--- src/rtl/mul8_seq_ctrl_pkg.sv ---
// Shared types and constants for the nibble-sequenced 8x8 multiplier.
// Also provides the pass-to-(a_sel, b_sel, shift) lookup used by the controller.
package mul_seq_pkg;

    localparam int unsigned NW    = 4;
    localparam int unsigned NSEG  = 2;
    localparam int unsigned OPW   = NW * NSEG;
    localparam int unsigned NPASS = NSEG * NSEG;

    typedef enum logic [1:0] {
        IDLE,
        RUN,
        DONE
    } state_t;

    typedef struct packed {
        logic [7:0] a_sel;
        logic [7:0] b_sel;
        logic [7:0] shift;
    } pass_sel_t;

    // Pass p covers segment (p / nseg) of a and segment (p % nseg) of b, so the
    // order is lo*lo, lo*hi, hi*lo, hi*hi with shift = (a_sel + b_sel) * nw.
    function automatic pass_sel_t pass_lut(
        input logic [1:0]  p,
        input int unsigned nseg,
        input int unsigned nw
    );
        pass_sel_t s;
        s.a_sel = 8'(p / nseg);
        s.b_sel = 8'(p % nseg);
        s.shift = 8'((s.a_sel + s.b_sel) * nw);
        return s;
    endfunction

endpackage

--- src/rtl/mul4x4_array.sv ---
// Combinational NW x NW unsigned array multiplier: AND partial products
// reduced by rows of ripple full adders, one product bit retired per row.
module mul4x4_array #(
    parameter int unsigned NW = 4
) (
    input  logic [NW-1:0]   a,
    input  logic [NW-1:0]   b,
    output logic [2*NW-1:0] p
);

    logic [NW:0]   row;
    logic [NW-1:0] nxt;
    logic          x;
    logic          y;
    logic          c;

    // row holds the running partial sum plus its carry; its LSB is final after each row
    always_comb begin
        p   = '0;
        nxt = '0;
        x   = 1'b0;
        y   = 1'b0;
        c   = 1'b0;
        row = {1'b0, a & {NW{b[0]}}};
        p[0] = row[0];
        for (int unsigned i = 1; i < NW; i++) begin
            c = 1'b0;
            for (int unsigned j = 0; j < NW; j++) begin
                x      = row[j+1];
                y      = a[j] & b[i];
                nxt[j] = x ^ y ^ c;
                c      = (x & y) | (c & (x ^ y));
            end
            row  = {c, nxt};
            p[i] = row[0];
        end
        p[2*NW-1:NW] = row[NW:1];
    end

endmodule

--- src/rtl/mul8_seq_ctrl.sv ---
// Sequencer that time-shares one NW x NW multiplier core over NSEG*NSEG passes
// to form a full OPW x OPW unsigned product, with valid/ready on both sides.
module mul8_seq_ctrl #(
    parameter int unsigned NW   = mul_seq_pkg::NW,
    parameter int unsigned NSEG = mul_seq_pkg::NSEG
) (
    input  logic                     clk,
    input  logic                     rst_n,
    input  logic                     in_valid,
    output logic                     in_ready,
    input  logic [NW*NSEG-1:0]       a_in,
    input  logic [NW*NSEG-1:0]       b_in,
    output logic                     out_valid,
    input  logic                     out_ready,
    output logic [2*NW*NSEG-1:0]     prod,
    output logic                     busy,
    output logic [1:0]               pass_idx
);

    import mul_seq_pkg::*;

    localparam int unsigned OPW_L  = NW * NSEG;
    localparam int unsigned ACCW   = 2 * OPW_L;
    localparam logic [1:0]  LAST_P = 2'(NSEG * NSEG - 1);

    state_t            state;
    state_t            state_nxt;
    logic [OPW_L-1:0]  a_reg;
    logic [OPW_L-1:0]  b_reg;
    logic [ACCW-1:0]   acc;
    logic [1:0]        pass_cnt;

    pass_sel_t         sel;
    logic [NW-1:0]     core_a;
    logic [NW-1:0]     core_b;
    logic [2*NW-1:0]   core_p;
    logic [ACCW-1:0]   term;

    mul4x4_array #(.NW(NW)) u_core (
        .a (core_a),
        .b (core_b),
        .p (core_p)
    );

    // Nibble selection and alignment for the current pass
    always_comb begin
        sel    = pass_lut(pass_cnt, NSEG, NW);
        core_a = NW'(a_reg >> (sel.a_sel * NW));
        core_b = NW'(b_reg >> (sel.b_sel * NW));
        term   = ACCW'(core_p) << sel.shift;
    end

    always_ff @(posedge clk) begin
        if (!rst_n) begin
            state <= IDLE;
        end else begin
            state <= state_nxt;
        end
    end

    always_comb begin
        state_nxt = state;
        unique case (state)
            IDLE:    if (in_valid)             state_nxt = RUN;
            RUN:     if (pass_cnt == LAST_P)   state_nxt = DONE;
            DONE:    if (out_ready)            state_nxt = IDLE;
            default:                           state_nxt = IDLE;
        endcase
    end

    always_comb begin
        in_ready  = (state == IDLE);
        out_valid = (state == DONE);
        busy      = (state != IDLE);
        pass_idx  = (state == RUN) ? pass_cnt : '0;
        prod      = acc;
    end

    // Operands are captured only on accept, so input changes during a job are ignored
    always_ff @(posedge clk) begin
        if (!rst_n) begin
            a_reg    <= '0;
            b_reg    <= '0;
            acc      <= '0;
            pass_cnt <= '0;
        end else begin
            unique case (state)
                IDLE: begin
                    if (in_valid) begin
                        a_reg    <= a_in;
                        b_reg    <= b_in;
                        acc      <= '0;
                        pass_cnt <= '0;
                    end
                end
                RUN: begin
                    acc      <= acc + term;
                    pass_cnt <= (pass_cnt == LAST_P) ? '0 : pass_cnt + 2'd1;
                end
                default: ;
            endcase
        end
    end

endmodule
--- config.mk ---
export PLATFORM = asap7
export DESIGN_NAME = mul8_seq_ctrl
export DESIGN_NICKNAME = d
export VERILOG_FILES = /design/src/rtl/mul8_seq_ctrl_pkg.sv /design/src/rtl/mul4x4_array.sv /design/src/rtl/mul8_seq_ctrl.sv
export SDC_FILE = /design/constraint.sdc
export NUM_CORES = 1
export LEC_CHECK = 0
export ABC_AREA = 0
export BUFFER_PORTS_ARGS = -buffer_cell BUFx4_ASAP7_75t_R
export CAP_MARGIN = 10
export CORE_AREA = 1 1 11.2 11.4
export CORNER = WC
export DETAILED_ROUTE_END_ITERATION = 7
export DIE_AREA = 0 0 12.2 12.4
export PLACE_DENSITY = 0.82
export SKIP_LAST_GASP = 1
export SYNTH_ARGS = -nofsm -noshare
export SYNTH_HDL_FRONTEND = slang
export SYNTH_SLANG_ARGS = --single-unit
--- constraint.sdc ---
# times in ps, capacitances in fF
create_clock -name clk -period 1730 [get_ports clk]
set_clock_uncertainty 5 [all_clocks]
set_input_delay 0 -clock clk [delete_from_list [all_inputs] [get_ports clk]]
set_output_delay 0 -clock clk [all_outputs]
set_load 2 [all_outputs]
==> results.cfg <==
[min_path]
min_path_type = input port to flip-flop

[timing]
period_needed_ps = 1670
rsz0062_at_grt = false
final-setup-viol-count = 0
finalSetupTns_ps = 0
finalHoldViolations = 0
maxSlewViolCount = 0
fmax_mhz = 599
slew_headroom_pct = 39.6
post-route-period-util_pct = 96.5
tightest_slew_ps = 193

[die]
core_area_um2 = 104
die_h_um = 12.4
die_w_um = 12.2
die-area_um2 = 151
start_util_pct = 48.6
io_pins = 41
rows = 38

[synthesis]
yosys-top-cells-count = INVx1 (39), BUFx2 (38), DFFHQNx1 (36)
ys_types = 43
syn_avg_cell_area_um2 = 0.118
synth-seq-cells = 36
async_reset_ff_share_pct = 0
synthCells = 428
synth_nets = 459
synth.top_cell.area_share_pct = 20.7
syn-cell-area_um2 = 50.6
synth_flop_cell = DFFHQNx1
synth_most_common_cell = INVx1
yosysSeqAreaShare_pct = 20.7
yosysTopAreaCell = DFFHQNx1
synthTopCellsByArea = DFFHQNx1 (21%), OA211x2 (5.5%), BUFx2 (5.5%)
yosysWarnings = 1

[grt]
grtUsageTotal_pct = 8.99
grt_max_degree = 38
grt_use_m2_pct = 19.3
grt_pass1_wl_um = 1760
overflow = 0
grt-busiest-layer = M2
use_m3_pct = 19.0
grt_util_m4_pct = 2.87
grt_pass1_vias = 3712

[clocking]
cts_tree = done
htreeDepth = 2
numCtsBuffers = 5
clock_path_buffers = 2
clkSinkCount = 36
clock_latency_ps = 81
path_clk_slew_ps = 47
cts_root_buffer = BUFx2

[worst_setup_path]
cp-start-kind = flip-flop
critPathCaptureType = flip-flop
rrSetupSlack_ps = 60
max_stage_delay_ps = 108
worstSetupPathType = flip-flop to flip-flop
cp-startpoint = pass_cnt[0]$_SDFFE_PN0P_
crit_arrival_ps = 1728
reg2regPathDepth = 31
crit_fanout = 7
cp_common_cell = FAx1
required_ps = 1788
rr_endpoint = prod[14]$_SDFFE_PN0P_
crit_slowest_cell = DFFHQNx1
cp-endpoint = prod[14]$_SDFFE_PN0P_
r2r-start = pass_cnt[0]$_SDFFE_PN0P_

[detailed_routing]
finalWirelength_um = 1090
first_pass_iters = 4
num_vias = 4024
drc = 0
first_iter_violations = 106
wire_per_inst_um = 1.97
ant_nets = 0
viasPerCell = 7.29

[finish]
final_util_pct = 55.2
finalNonFillerCells = 552
final-seq-area_um2 = 10.5
n_fill_cell = 497
diodes = 0
finalNetCount = 507
syn2layout_area_growth_pct = 13.6
largest_register_ffs = 16
drive_gt1_share_pct = 47.9
multi_input_area_um2 = 34.9

[placed_design]
gp_congestion = 0.604
hpwl_um = 818
portBuffers = 40
dp_cells = 509

[power_and_ir_drop]
p_per_area_nw_per_um2 = 930
p_leak_nw = 781
finalPower_mw = 0.0535
ir_worst_vdd_uv = 323

[job]
max_cap_violations = 0

[status]
run_status = complete, no violations
[per-stage QoR]
| stage | cell area (um^2) | worst slack, ps | hold slack [ps] |
|---|---|---|---|
| 2_1_floorplan | 51.3 | -41.0 | 37.1 |
| 3_3_place_gp | 54.3 | 111 | 62.5 |
| 3_5_place_dp | 54.3 | 71.0 | 62.8 |
| 4_1_cts | 57.5 | 63.8 | 5.31 |
| 5_1_grt | 57.5 | 5.01 | 0.533 |
| 6_report | 57.5 | 60.3 | 7.13 |
[routing by layer]
layer / share of wire [%] / wire [um]
M4: 11 / 124
M7: 0 / 0
M2: 34 / 367
M3: 52 / 565
M5: 3.0 / 33
M6: 0 / 0
[cell families (layout without fill, tap and decap cells)]
kind of cell | count (synthesis) | in the layout | share of synthesized area (%)
compound gates | 114 | 114 | 27.9
flops | 36 | 36 | 20.7
fa+ha+maj | 19 | 19 | 6.51
buf+inv | 87 | 135 | 10.8
xor+xnor | 18 | 18 | 5.76
simple gates | 154 | 154 | 28.3
[placed cells by master, fill, tap and decap left out, drive strengths merged]
cell and count:
OR3 24, XOR2 3, OA221 1, AND3 16, AO22 1, OR4 4
AND2 29, NOR2 23, AO221 2, MAJ 8, AND5 2, INV 42
AOI22 1, OA22 2, OA21 20, AOI221 2, OAI21 6, NAND3 2
OA211 24, NAND2 30, AOI211 4, AO21 22, AO32 11, AO31 1
OA31 7, BUF 93, AO211 1, AND4 6, DFFHQN 36, OR2 15
XNOR2 15, FA 11, OAI22 4, AOI21 5, NOR3 3
[worst min path at each step]
| stage | slack [ps] | from | cells past startpoint | endpoint |
|---|---|---|---|---|
| final | 7 | in_valid | 3 | a_reg[4]$_SDFFE_PN0P_ |
| after global routing | 0.5 | in_valid | 3 | a_reg[4]$_SDFFE_PN0P_ |
| after CTS | 5 | in_valid | 3 | a_reg[4]$_SDFFE_PN0P_ |
| after detailed placement | 63 | b_in[3] | 2 | b_reg[3]$_SDFFE_PN0P_ |
| after global placement | 63 | a_in[7] | 2 | a_reg[7]$_SDFFE_PN0P_ |
| after floorplan | 37 | out_ready | 3 | state[1]$_SDFFE_PN0P_ |
[worst max-delay path: cells and delay by family (launching register included)]
family | cells | cell delay [ps]
buf+inv | 8 | 290
fa+ha+maj | 5 | 371
flops | 1 | 108
simple gates | 11 | 571
compound gates | 7 | 305
[where the power goes]
part           switching (mW)  total [mW]  internal, mW  leakage, nW
sequential            0.00103      0.0218        0.0207         96.1
clock                 0.00652      0.0105       0.00394         8.49
combinational          0.0110      0.0213       0.00954          677
[area by class of cell]
type,count,area share [%]
tap,76,3.85
sequential,36,18.2
multi-input combinational,305,60.7
timing repair buffer,86,12.9
inverter,42,3.29
clock buffer,7,1.04
[timing repair]
item	4_1_cts	5_1_grt
setup buffers	0	0
hold buffers	36	0
endpoints found under the setup margin	0	1
gates resized for setup	0	0
endpoints found under the hold margin	33	0
Note: power is estimated with default switching activity, not from simulation.
